[config.mk]
export PLATFORM = ihp-sg13g2
export DESIGN_NAME = periph_rx_bridge_flat
export DESIGN_NICKNAME = d
export VERILOG_FILES = /design/src/rtl/periph_rx_bridge_if.sv /design/src/rtl/periph_rx_bridge.sv /design/src/flat_wrapper.sv
export SDC_FILE = /design/constraint.sdc
export NUM_CORES = 1
export LEC_CHECK = 0
export ABC_CLOCK_PERIOD_IN_PS = 1100
export BUFFER_PORTS_ARGS = -buffer_cell sg13g2_buf_1
export CELL_PAD_IN_SITES_DETAIL_PLACEMENT = 1
export CELL_PAD_IN_SITES_GLOBAL_PLACEMENT = 2
export CORE_UTILIZATION = 41
export CTS_CLUSTER_SIZE = 7
export DETAILED_ROUTE_END_ITERATION = 12
export PLACE_DENSITY_LB_ADDON = 0.2
export SLEW_MARGIN = 20
export SYNTH_ARGS = -nofsm -noshare
export SYNTH_HDL_FRONTEND = slang
export SYNTH_SLANG_ARGS = --single-unit
[constraint.sdc]
create_clock -name clk -period 1.1 [get_ports clk]
set_input_delay 0.22 -clock clk [delete_from_list [all_inputs] [get_ports clk]]
set_output_delay 0.22 -clock clk [all_outputs]
set_load 0.005 [all_outputs]
[src/rtl/periph_rx_bridge_if.sv]
// Peripheral-to-CPU receive bridge bus: send/ack handshake in, valid/ready out.
// No logic; pure signal bundle, latency is defined by the bridge itself.
// Backpressure: ack withheld while full; out_ready throttles the CPU side.
interface periph_rx_bridge_if #(
  parameter int DATA_W = 4,
  parameter int DEPTH  = 4
);
  localparam int CNT_W = $clog2(DEPTH) + 1;

  // peripheral side
  logic              send;
  logic [DATA_W-1:0] newData;
  logic              ack;
  // cpu side
  logic [DATA_W-1:0] out_data;
  logic              out_valid;
  logic              out_ready;
  logic [CNT_W-1:0]  count;
  logic              full;

  // bridge (responder) view
  modport slave (
    input  send, newData, out_ready,
    output ack, out_data, out_valid, count, full
  );

  // driver view (peripheral + cpu stimulus)
  modport master (
    output send, newData, out_ready,
    input  ack, out_data, out_valid, count, full
  );
endinterface

[src/rtl/periph_rx_bridge.sv]
// Captures peripheral words via four-phase send/ack into a FWFT FIFO read by valid/ready.
// Latency: send edge to ack edge SYNC_STAGES+1 clks; word visible the cycle after capture.
// Backpressure: a full FIFO holds ack low so the peripheral stalls; nothing is dropped.
module periph_rx_bridge #(
  parameter int DATA_W      = 4,
  parameter int DEPTH       = 4,
  parameter int SYNC_STAGES = 2
) (
  input  logic                clk,
  input  logic                rst,
  periph_rx_bridge_if.slave   bus
);
  localparam int PTR_W = $clog2(DEPTH);
  localparam int CNT_W = PTR_W + 1;

  typedef enum logic {IDLE, WAIT_LOW} state_t;

  logic [SYNC_STAGES-1:0] sync_q;
  logic                   send_s;
  state_t                 state;
  logic                   ack_q;
  logic [DATA_W-1:0]      mem [DEPTH];
  logic [PTR_W-1:0]       wr_ptr;
  logic [PTR_W-1:0]       rd_ptr;
  logic [CNT_W-1:0]       count_q;
  logic                   full_w;
  logic                   valid_w;
  logic                   push;
  logic                   pop;

  assign send_s  = sync_q[SYNC_STAGES-1];
  assign full_w  = (count_q == CNT_W'(DEPTH));
  assign valid_w = (count_q != '0);
  // full is this cycle's value: a same-cycle pop never frees room for a push
  assign push    = (state == IDLE) && send_s && !full_w;
  assign pop     = valid_w && bus.out_ready;

  // send is foreign-clocked; only this chain ever looks at the raw input
  always_ff @(posedge clk) begin
    if (rst) sync_q <= '0;
    else     sync_q <= {sync_q[SYNC_STAGES-2:0], bus.send};
  end

  // handshake FSM: one capture per send pulse, ack registered
  always_ff @(posedge clk) begin
    if (rst) begin
      state <= IDLE;
      ack_q <= 1'b0;
    end else begin
      case (state)
        IDLE: begin
          if (push) begin
            ack_q <= 1'b1;
            state <= WAIT_LOW;
          end
        end
        WAIT_LOW: begin
          if (!send_s) begin
            ack_q <= 1'b0;
            state <= IDLE;
          end
        end
        default: begin
          ack_q <= 1'b0;
          state <= IDLE;
        end
      endcase
    end
  end

  // storage: newData is stable while send is high, so it is safe to sample here
  always_ff @(posedge clk) begin
    if (push) mem[wr_ptr] <= bus.newData;
  end

  // pointers wrap naturally (DEPTH is a power of two); count tracked explicitly
  always_ff @(posedge clk) begin
    if (rst) begin
      wr_ptr  <= '0;
      rd_ptr  <= '0;
      count_q <= '0;
    end else begin
      if (push) wr_ptr <= wr_ptr + 1'b1;
      if (pop)  rd_ptr <= rd_ptr + 1'b1;
      case ({push, pop})
        2'b10:   count_q <= count_q + 1'b1;
        2'b01:   count_q <= count_q - 1'b1;
        default: count_q <= count_q;
      endcase
    end
  end

  assign bus.ack       = ack_q;
  assign bus.out_data  = mem[rd_ptr];
  assign bus.out_valid = valid_w;
  assign bus.count     = count_q;
  assign bus.full      = full_w;
endmodule

[src/flat_wrapper.sv]
// flat-port wrapper written by rule: the top's interface ports become plain ports
module periph_rx_bridge_flat 
#(
  parameter int DATA_W      = 4,
  parameter int DEPTH       = 4,
  parameter int SYNC_STAGES = 2
)
  (clk, rst, bus_send, bus_newData, bus_out_ready, bus_ack, bus_out_data, bus_out_valid, bus_count, bus_full);
  periph_rx_bridge_if #(.DATA_W(DATA_W), .DEPTH(DEPTH)) bus_i ();
  input  logic clk;
  input  logic rst;
  input wire logic [$bits(bus_i.send)-1:0] bus_send;
  input wire logic [$bits(bus_i.newData)-1:0] bus_newData;
  input wire logic [$bits(bus_i.out_ready)-1:0] bus_out_ready;
  output wire logic [$bits(bus_i.ack)-1:0] bus_ack;
  output wire logic [$bits(bus_i.out_data)-1:0] bus_out_data;
  output wire logic [$bits(bus_i.out_valid)-1:0] bus_out_valid;
  output wire logic [$bits(bus_i.count)-1:0] bus_count;
  output wire logic [$bits(bus_i.full)-1:0] bus_full;
  assign bus_i.send = bus_send;
  assign bus_i.newData = bus_newData;
  assign bus_i.out_ready = bus_out_ready;
  assign bus_ack = bus_i.ack;
  assign bus_out_data = bus_i.out_data;
  assign bus_out_valid = bus_i.out_valid;
  assign bus_count = bus_i.count;
  assign bus_full = bus_i.full;
  periph_rx_bridge #(.DATA_W(DATA_W), .DEPTH(DEPTH), .SYNC_STAGES(SYNC_STAGES)) u_core (.clk(clk), .rst(rst), .bus(bus_i));
endmodule
## Yosys cells after proc, flatten, opt, wreduce, memory -nomap -nowiden

Memory sizes are Yosys's and may differ from the RTL's. A register that Yosys moved wholly into a read port is not among the register bits.
Cells that the tools add are included.

- Bits in registers: 11
- Latch bits: 0
- Memory bits (read-only): 0
- Input bits: 8
- Memories: 1
- Logic and storage cells: 34
- Memory bits (writable): 16

- Shifts and indexed selects: 0
- $mul: 0
- Multiplexer cells: 10
- Equal/unequal tests: 5
- Bitwise logic cells: 1
- Magnitude comparators: 0
- Reductions and logical operators: 7
- Add/sub/neg operators: 4
- Div/mod/pow operators: 0

Memory list:

| memory | depth | width | rd ports | clocked after Yosys merged registers in | wr ports | RTL line | RTL |
|---|---|---|---|---|---|---|---|
| u_core.mem | 4 | 4 | 1 | 1 | 1 | periph_rx_bridge.sv:22 | `logic [DATA_W-1:0] mem [DEPTH];` |

Operator list:

| kind | count |
|---|---|
| $pmux 3 s2 | 1 |
| $mux 1 | 5 |
| $add 2x1->2 const B | 2 |
| $mux 2 | 2 |
| $pmux 1 s2 | 2 |
| $add 3x1->3 const B | 1 |
| $eq 3x3->1 const B | 1 |
| $logic_and 1x1->1 | 3 |
| $reduce_bool 3->1 | 1 |
| $sub 3x1->3 const B | 1 |
| $eq 2x1->1 const B | 1 |
| $eq 2x2->1 const B | 1 |
| $ne 2x1->1 const B | 1 |
| $ne 2x2->1 const B | 1 |
| $reduce_and 2->1 | 1 |
| $reduce_bool 2->1 | 1 |
| $logic_not 1->1 | 1 |
| $not 1->1 | 1 |

## Depth between registers and ports, before layout

Gate-level depths: netlist of the first run.

- Depth in word-level cells: 5
- Depth in mapped cells: 5

## Least setup slack after synthesis of the first run

Ideal clock, no wire load.

- Kind: reg-to-reg
- Start: register u_core.count_q[1], in the netlist u_core.bus.count[1]
- End: memory u_core.mem[0][0]
- Library setup time: 0.122 ns
- Cell stages (with the launch flop): 6
- Slack: 0.165 ns
- Arrival time: 0.814 ns
- Required time: 0.978 ns
- Cells stage by stage: dfrbpq_1 nor2_1 a21o_1 or3_1 buf_4 mux2_1

- Word-level cells in the longest chain between the ends: 5

RTL lines:

| item | RTL line | RTL |
|---|---|---|
| start, declared | periph_rx_bridge.sv:25 | `logic [CNT_W-1:0] count_q;` |
| start signal, assigned | periph_rx_bridge.sv:86 | `2'b10: count_q <= count_q + 1'b1;` |
| start signal, assigned | periph_rx_bridge.sv:87 | `2'b01: count_q <= count_q - 1'b1;` |
| start signal, assigned | periph_rx_bridge.sv:88 | `default: count_q <= count_q;` |
| $eq 3x3->1 | periph_rx_bridge.sv:32 | `assign full_w = (count_q == CNT_W'(DEPTH));` |
| $logic_not 1->1 | periph_rx_bridge.sv:35 | `assign push = (state == IDLE) && send_s && !full_w;` |
| $logic_and 1x1->1 | periph_rx_bridge.sv:35 |  |
| $mux 1 | periph_rx_bridge.sv:73 | `if (push) mem[wr_ptr] <= bus.newData;` |
| $mux 1 (implied by the code) | periph_rx_bridge.sv:73 |  |
| end, declared | periph_rx_bridge.sv:22 |  |

Every way passes these cells.

==> flow_summary.toml, run 1 <==
[clock_network]
htreeDepth = 3
clockRootBuffer = "buf_4"
cts.clk_slew.worst_paths_ps = 40
clock_sinks = 29
numCtsBuffers = 9
clock_path_buffers = 2
cts_hold_buf = 0
clkLatencyLatePin_ps = 210
cts_tree = "done"

[worst_setup_path]
cp_cell_sequence = "mux4_1 > buf_1"
crit_arrival_ps = 810
cp_max_fo = 4
cp-end-kind = "output pin"
criticalPathCategory = "reg2out"
crit_path_top_delay_cell = "dfrbpq_2"
critical-path-max-stage-delay_ps = 260
worstPathRequired_ps = 880
critPathBufInv = 1
crit_family = "flip-flops"
cp-start-kind = "flop"

[synth]
synth.top_cell.area_share_pct = 58.5
syn_area_sq_um = 2430
ys_ff_latch = 29
synth_cells = 107
synth_flop_cell = "dfrbpq_1"
synth.most_common_cell = "dfrbpq_1"
ys_types = 28
synth_largest_area_cell = "dfrbpq_1"
synth_area_leaders = "dfrbpq_1 (58%), mux2_1 (12%), mux4_1 (6.3%), a21oi_1 (3.0%), nor2_1 (1.8%)"
syn_area_per_cell_sq_um = 22.7
yosys_warnings = 1
synth_common_cells = "dfrbpq_1 (29), mux2_1 (16), a21oi_1 (8)"
yosysSeqAreaShare_pct = 58.5

[global_route]
antenna_found_initial = 0
grt_usage_pct = 4.78
grt_start_max_net_pins = 9
grt_pass1_wl_microns = 6220
grt_overflow = 0
grt_pass1_vias = 990

[die]
die-area_sq_um = 12500
dieHeight_microns = 112
n_tap_cell = 0
pin_count = 18
start_util_pct = 44.3
die_w_microns = 112
num_rows = 19
core_sq_um = 5480

[sta]
timing.fmax_mhz = 967
setup_violations = 0
rsz0062_at_grt = "yes"
fin_crit_ps = 1030
max_slew_margin_pct = 90.6
skew_ps = 3.60
final.period_utilization_pct = 94.0
drv_slew = 0
worst_pin_slew_ps = 235
drv_fanout = 0
finalHoldViolCount = 0

[route]
drtPass1Iterations = 4
routed_via_density = 5.35
wl_metal4_microns = 60
dr_total_vias = 877
detail_route.wl_per_cell_microns = 23.7
wl_microns = 3890
drcViolationCount = 0
antenna_left = 0
drt-metal2-wl_microns = 2160
initialDrtViolationCount = 36
wl_metal3_microns = 1660

[power]
leakage_nw = 160
ir_drop_v = 0.00433
powerDensity_nw_per_um2 = 794

[finish]
drive_above_1_share_pct = 7.93
final_area_sq_um = 2890
instances_no_fill = 164
n_antenna_cell = 0
nets = 171
syn_to_final_growth_pct = 19.1
n_fill_cell = 353

[job]
cap_violations = 0

[placement]
dpl_cell_area_sq_um = 2740
io_buffers = 17
globalplace.congestion = 0.455
dp_hpwl_microns = 3000
placed_cells = 152

[outcome]
outcome = "finished clean"

[worst_hold_path]
hp-class = "in2reg"
per-layer routing:
layer   part of all wire, %  GRT usage [%]
Metal5                    0              0
Metal4                  1.5              0
Metal3                   43           7.28
Metal2                   56           12.5
registers in the layout, summed over array words and instances, names as in the netlist, named ones only:
signal and cells:
u_core.bus.count 3, u_core.state 1, u_core.bus.ack 1, u_core.wr_ptr 2, u_core.mem 16, u_core.rd_ptr 2, u_core.sync_q 2
placed cells by master (no fill, tap or decap):
cell and count:
and2_1 2, and3_1 1, mux4_1 4, and4_1 1, nand3b_1 3, buf_4 9
inv_1 6, nand2b_1 3, tiehi 29, o21ai_1 4, nand4_1 1, nor4_1 1
dfrbpq_2 1, buf_2 1, nand3_1 3, a21oi_2 1, nor2_1 6, a221oi_1 1
xor2_1 2, nor2b_1 3, dfrbpq_1 28, buf_1 23, a21o_1 1, nand2b_2 1
or3_1 2, a21oi_1 8, nand2_1 2, mux2_1 16, xnor2_1 1
final cells by class:
class	count	area (sq um)	share of cell area, %
clock buffer	9	131	4.51
clock inverter	3	16.3	0.564
inverter	3	16.3	0.564
multi-input combinational	67	922	31.8
sequential	29	1420	49.2
tie	29	210	7.27
timing repair buffer	24	176	6.08
report_power, final:
| part | total [W] | internal (W) | switching, W |
|---|---|---|---|
| combinational | 0.000165 | 0.0000978 | 0.0000668 |
| clock | 0.000559 | 0.000306 | 0.000252 |
| sequential | 0.00157 | 0.00154 | 0.0000353 |
| total | 0.00230 | 0.00194 | 0.000355 |
repair_timing:
item,4_1_cts,5_1_grt
gates cloned,0,0
resized for setup,1,1
setup buffers,0,0
setup endpoints to repair,4,2
pin swaps,0,0
per-stage QoR:
stage	utilization [%]	total power, W	hold WS (ps)	setup TNS, ps	setup WS (ps)
finish	52.8	0.00230	148	0	65.5
global route	52.8	0.00239	136	-2.39	-2.39
CTS	52.8	0.00232	138	0	25.6
detailed placement	50.0	0.00176	255	0	92.2
global placement	50.0	0.00174	255	0	103
floorplan	-	0.00170	246	0	165
kinds of logic after synthesis:
group / count (synthesis) / synth area share [%]
compound gates: 15 / 6.20
xor+xnor: 3 / 1.79
buf+inv: 10 / 3.29
flops: 29 / 58.5
mux: 20 / 18.2
other cells: 1 / 0.299
simple gates: 29 / 11.7
worst paths after layout:
kind	startpoint	end	slack, ps	depth (start not counted)
worst max-delay path	flop	bus_out_data[0]	70	2
worst max register to register	u_core.bus.count[1]	u_core.mem[0][2]	80	4
worst min-delay path	bus_send	u_core.sync_q[0]	150	2
worst min register to register	u_core.sync_q[0]	u_core.sync_q[1]	260	1
worst register-to-register path, delay by kind of cell, from the launching register on:
| kind | cells | stage delay (ps) |
|---|---|---|
| compound gates | 1 | 190 |
| flops | 1 | 190 |
| mux | 1 | 200 |
| simple gates | 2 | 330 |
(Power assumes the default switching activity.)
==> inputs of run 2 (changes only) <==
Settings changed: ABC_CLOCK_PERIOD_IN_PS 1100 to 900, CORE_UTILIZATION 41 to 37.
Clock period 1.1 ns to 0.9 ns, I/O delays scaled along.
==> flow_summary.toml, run 2 (same netlist as run 1, synthesis figures left out) <==
[outcome]
outcome = "finished, violations left"
violations = "negative setup slack"

[route]
drcViolationCount = 0
drtPass1Iterations = 3
wl_metal3_microns = 1680
detail_route.wl_per_cell_microns = 22.7
drt-metal2-wl_microns = 2540
initialDrtViolationCount = 20
dr_total_vias = 942
wl_microns = 4220
routed_via_density = 5.06
antenna_left = 0
wl_metal4_microns = 8

[finish]
mostFrequentLayoutCells = "buf_1 (35), tiehi (29), dfrbpq_1 (25), mux2_1 (16), buf_4 (12)"
syn_to_final_growth_pct = 30.5
nets = 189
n_fill_cell = 442
final_util_pct = 49.5
largest_reg_flops = 16
top_register = "u_core.mem"
n_antenna_cell = 0
final_common_cell = "buf_1"
instances_no_fill = 186
drive_above_1_share_pct = 17.7

[clock_network]
numCtsBuffers = 9
cts_tree = "done"
cts.clk_slew.worst_paths_ps = 40
clockRootBuffer = "buf_4"
clock_path_buffers = 2
clock_sinks = 29
htreeDepth = 3
clkLatencyLatePin_ps = 220

[global_route]
antenna_found_initial = 0
grt_overflow = 0
grt_start_max_net_pins = 9
grt_usage_pct = 4.58
grt_pass1_vias = 1023
grt_pass1_wl_microns = 6620

[power]
leakage_nw = 199
powerDensity_nw_per_um2 = 915
ir_drop_v = 0.00457

[job]
cap_violations = 0

[die]
core_sq_um = 6400
die-area_sq_um = 13500
num_rows = 21
pin_count = 18
n_tap_cell = 0
start_util_pct = 38.0
die_w_microns = 116
dieHeight_microns = 116

[worst_setup_path]
cp_cell_sequence = "buf_8 > mux4_1 > buf_1"
cp-start-kind = "flop"
worstReg2RegEnd = "u_core.mem[1][2]"
reg2reg_slack_ps = -20
critical-path-max-stage-delay_ps = 220
rr_startpoint = "u_core.state"
crit_path_top_delay_cell = "mux4_1"
crit_path_end = "bus_out_data[1]"
ff2ff_path_depth = 5
critPathBufInv = 2
criticalPathCategory = "reg2out"
crit_family = "multiplexers"
cp_max_fo = 4
cp.depth = 3
cp-end-kind = "output pin"
worstPathRequired_ps = 720
crit_arrival_ps = 790

[placement]
dp_hpwl_microns = 3140
globalplace.congestion = 0.461
io_buffers = 17
pre_cts_ws_ps = -47.4
placed_cells = 158

[sta]
timing.fmax_mhz = 1030
setup_violations = 16
rsz0062_at_grt = "yes"
drv_fanout = 0
layout_setup_ws_ps = -74.3
finalHoldViolCount = 0
drv_slew = 0
max_slew_margin_pct = 93.2
worst_pin_slew_ps = 169
skew_ps = 2.06
final.period_utilization_pct = 108
fin_crit_ps = 974

[worst_hold_path]
hp-class = "in2reg"
## run 2: cell count changes in the layout (fill, tap and decap cells not counted), moves of 3 or more
cell      delta
nor2_2       +3
dfrbpq_2     +3
buf_4        +3
nor2_1       -3
buf_2        +3
buf_1       +12
dfrbpq_1     -3
buf_8        +4
## run 2: area by class of cell
cell class	instances	area, sq um	share of cell area [%]
clock buffer	13	160	5.03
clock inverter	3	16.3	0.515
inverter	3	16.3	0.515
multi-input combinational	67	942	29.7
sequential	29	1430	45.0
tie	29	210	6.64
timing repair buffer	42	399	12.6
## run 2: timing repair
action,4_1_cts,5_1_grt
pin swaps,3,6
setup endpoints to repair,18,29
resized for setup,6,11
hold buffers,0,0
setup buffers,4,9
## run 2: worst min-delay path by stage
stage | cells past startpoint | end | from | slack (ps)
after floorplan | 1 | u_core.bus.count[2] | rst | 240
after detailed placement | 1 | u_core.sync_q[1] | u_core.sync_q[0] | 250
after CTS | 2 | u_core.sync_q[0] | bus_send | 90
after global placement | 1 | u_core.sync_q[1] | u_core.sync_q[0] | 250
final | 2 | u_core.sync_q[0] | bus_send | 100
after global routing | 2 | u_core.sync_q[0] | bus_send | 90
## run 2: metal layers
metal   GRT usage (%)  share of wire, %  vias up
Metal4              0              0.19        0
Metal1              -                 -      530
Metal5              0                 0        -
Metal3           6.58                40        6
Metal2           12.5                60      406
## run 2: per-stage QoR
step | power, W | hold WS, ps | area [sq um] | setup TNS (ps)
2_1_floorplan | 0.00207 | 241 | 2640 | 0
3_3_place_gp | 0.00215 | 249 | 2840 | -163
3_5_place_dp | 0.00216 | 252 | 2840 | -220
4_1_cts | 0.00292 | 94.8 | 3060 | -439
5_1_grt | 0.00302 | 91.1 | 3170 | -1750
6_report | 0.00290 | 104 | 3170 | -440
## run 2: power breakdown
group,switching [W],internal [W]
Sequential,0.0000436,0.00188
Combinational,0.0000849,0.000133
Clock,0.000333,0.000425
Total,0.000462,0.00244
==> inputs of run 3 (changes only) <==
Settings changed: PLACE_DENSITY_LB_ADDON 0.2 to 0.1, SKIP_CTS_REPAIR_TIMING from default to 1.
==> flow_summary.toml, run 3 (same netlist as run 1, synthesis figures left out) <==
[sta]
fin_crit_ps = 987
timing.fmax_mhz = 1010
final.period_utilization_pct = 110
whs_ps = 99.8
layout_setup_ws_ps = -87.2
worst_pin_slew_ps = 167
skew_ps = 4.73
drv_fanout = 0
finalHoldViolCount = 0
max_slew_margin_pct = 93.3
setup_violations = 7
rsz0062_at_grt = "yes"
drv_slew = 0

[placement]
dpl_cell_area_sq_um = 2830
globalplace.congestion = 0.473
pre_cts_ws_ps = -39.0
dp_hpwl_microns = 2970
placed_cells = 160
io_buffers = 17

[die]
core_sq_um = 6400
start_util_pct = 38.0
pin_count = 18
die_w_microns = 116
die-area_sq_um = 13500
dieHeight_microns = 116
n_tap_cell = 0
num_rows = 21

[route]
drcViolationCount = 0
wl_microns = 4050
initialDrtViolationCount = 38
antenna_left = 0
routed_via_density = 5.26
detail_route.wl_per_cell_microns = 22.3
dr_total_vias = 957
drtPass1Iterations = 4

[worst_setup_path]
cp-end-kind = "output pin"
criticalPathCategory = "reg2out"
crit_path_top_delay_cell = "dfrbpq_2"
critical-path-max-stage-delay_ps = 250
crit_arrival_ps = 810
critPathBufInv = 1
cp-start-kind = "flop"
worstPathRequired_ps = 720
crit_family = "flip-flops"
cp_cell_sequence = "mux4_1 > buf_1"
cp_max_fo = 4

[finish]
n_antenna_cell = 0
largest_reg_flops = 16
n_fill_cell = 436
syn_to_final_growth_pct = 28.4
final_area_sq_um = 3120
nets = 186
multiInputGateArea_sq_um = 940
top_register = "u_core.mem"
final_util_pct = 48.7
drive_above_1_share_pct = 18.7
regArea_sq_um = 1430
instances_no_fill = 182
mostFrequentLayoutCells = "buf_1 (30), tiehi (29), dfrbpq_1 (24), mux2_1 (16), buf_4 (10)"
final_common_cell = "buf_1"

[power]
ir_drop_v = 0.00510
leakage_nw = 203
powerDensity_nw_per_um2 = 930

[global_route]
grt_pass1_vias = 995
grt_start_max_net_pins = 9
antenna_found_initial = 0
grt_usage_pct = 4.55
grt_overflow = 0
grt_pass1_wl_microns = 6470

[job]
cap_violations = 0

[outcome]
violations = "negative setup slack"
outcome = "finished, violations left"

[clock_network]
clkLatencyLatePin_ps = 220
numCtsBuffers = 9
clock_sinks = 29
clock_path_buffers = 2
cts.clk_slew.worst_paths_ps = 40
htreeDepth = 3
clockRootBuffer = "buf_4"
cts_tree = "done"

[worst_hold_path]
hp-class = "in2reg"
==> run 3: path summary, 6_finish.rpt <==
path	startpoint	depth (start not counted)	slack, ps	endpoint
worst max-delay path	flop	2	-90	bus_out_data[0]
worst min-delay path	bus_send	2	100	u_core.sync_q[0]
worst max register to register	u_core.state	5	0	u_core.mem[1][2]
worst min register to register	u_core.sync_q[0]	1	260	u_core.sync_q[1]
==> run 3: through the flow <==
step / TNS [ps] / total power [W]
after floorplan: 0 / 0.00207
after global placement: -81.2 / 0.00214
after detailed placement: -201 / 0.00215
after CTS: -1320 / 0.00292
after global routing: -1580 / 0.00302
final: -375 / 0.00290
==> run 3: routing by layer <==
metal / wire length, microns / global-route usage, % / vias to the layer above / share of wire (%)
Metal4: 57 / 0.211 / 0 / 1.4
Metal3: 1640 / 6.35 / 8 / 40
Metal2: 2360 / 12.5 / 428 / 58
Metal5: 0 / 0 / - / 0
Metal1: - / - / 521 / -
==> run 3: report_power, final <==
part           switching [W]  internal, W
clock               0.000342     0.000412
sequential         0.0000410      0.00188
combinational      0.0000827     0.000139
==> run 3: area by class of cell <==
cell class / count / share of cell area [%]
tie cells: 29 / 6.75
flip-flops and latches: 29 / 45.8
clock inverters: 3 / 0.524
clock buffers: 12 / 4.89
multi-input cells: 67 / 30.1
repair buffers: 39 / 11.3
inverters: 3 / 0.524
==> run 3: worst register-to-register path, stage by stage (launching register included) <==
cell	delay (ps)
dfrbpq_1	180
nand2b_2	120
a21oi_2	100
nand3b_1	130
buf_4	120
mux2_1	130
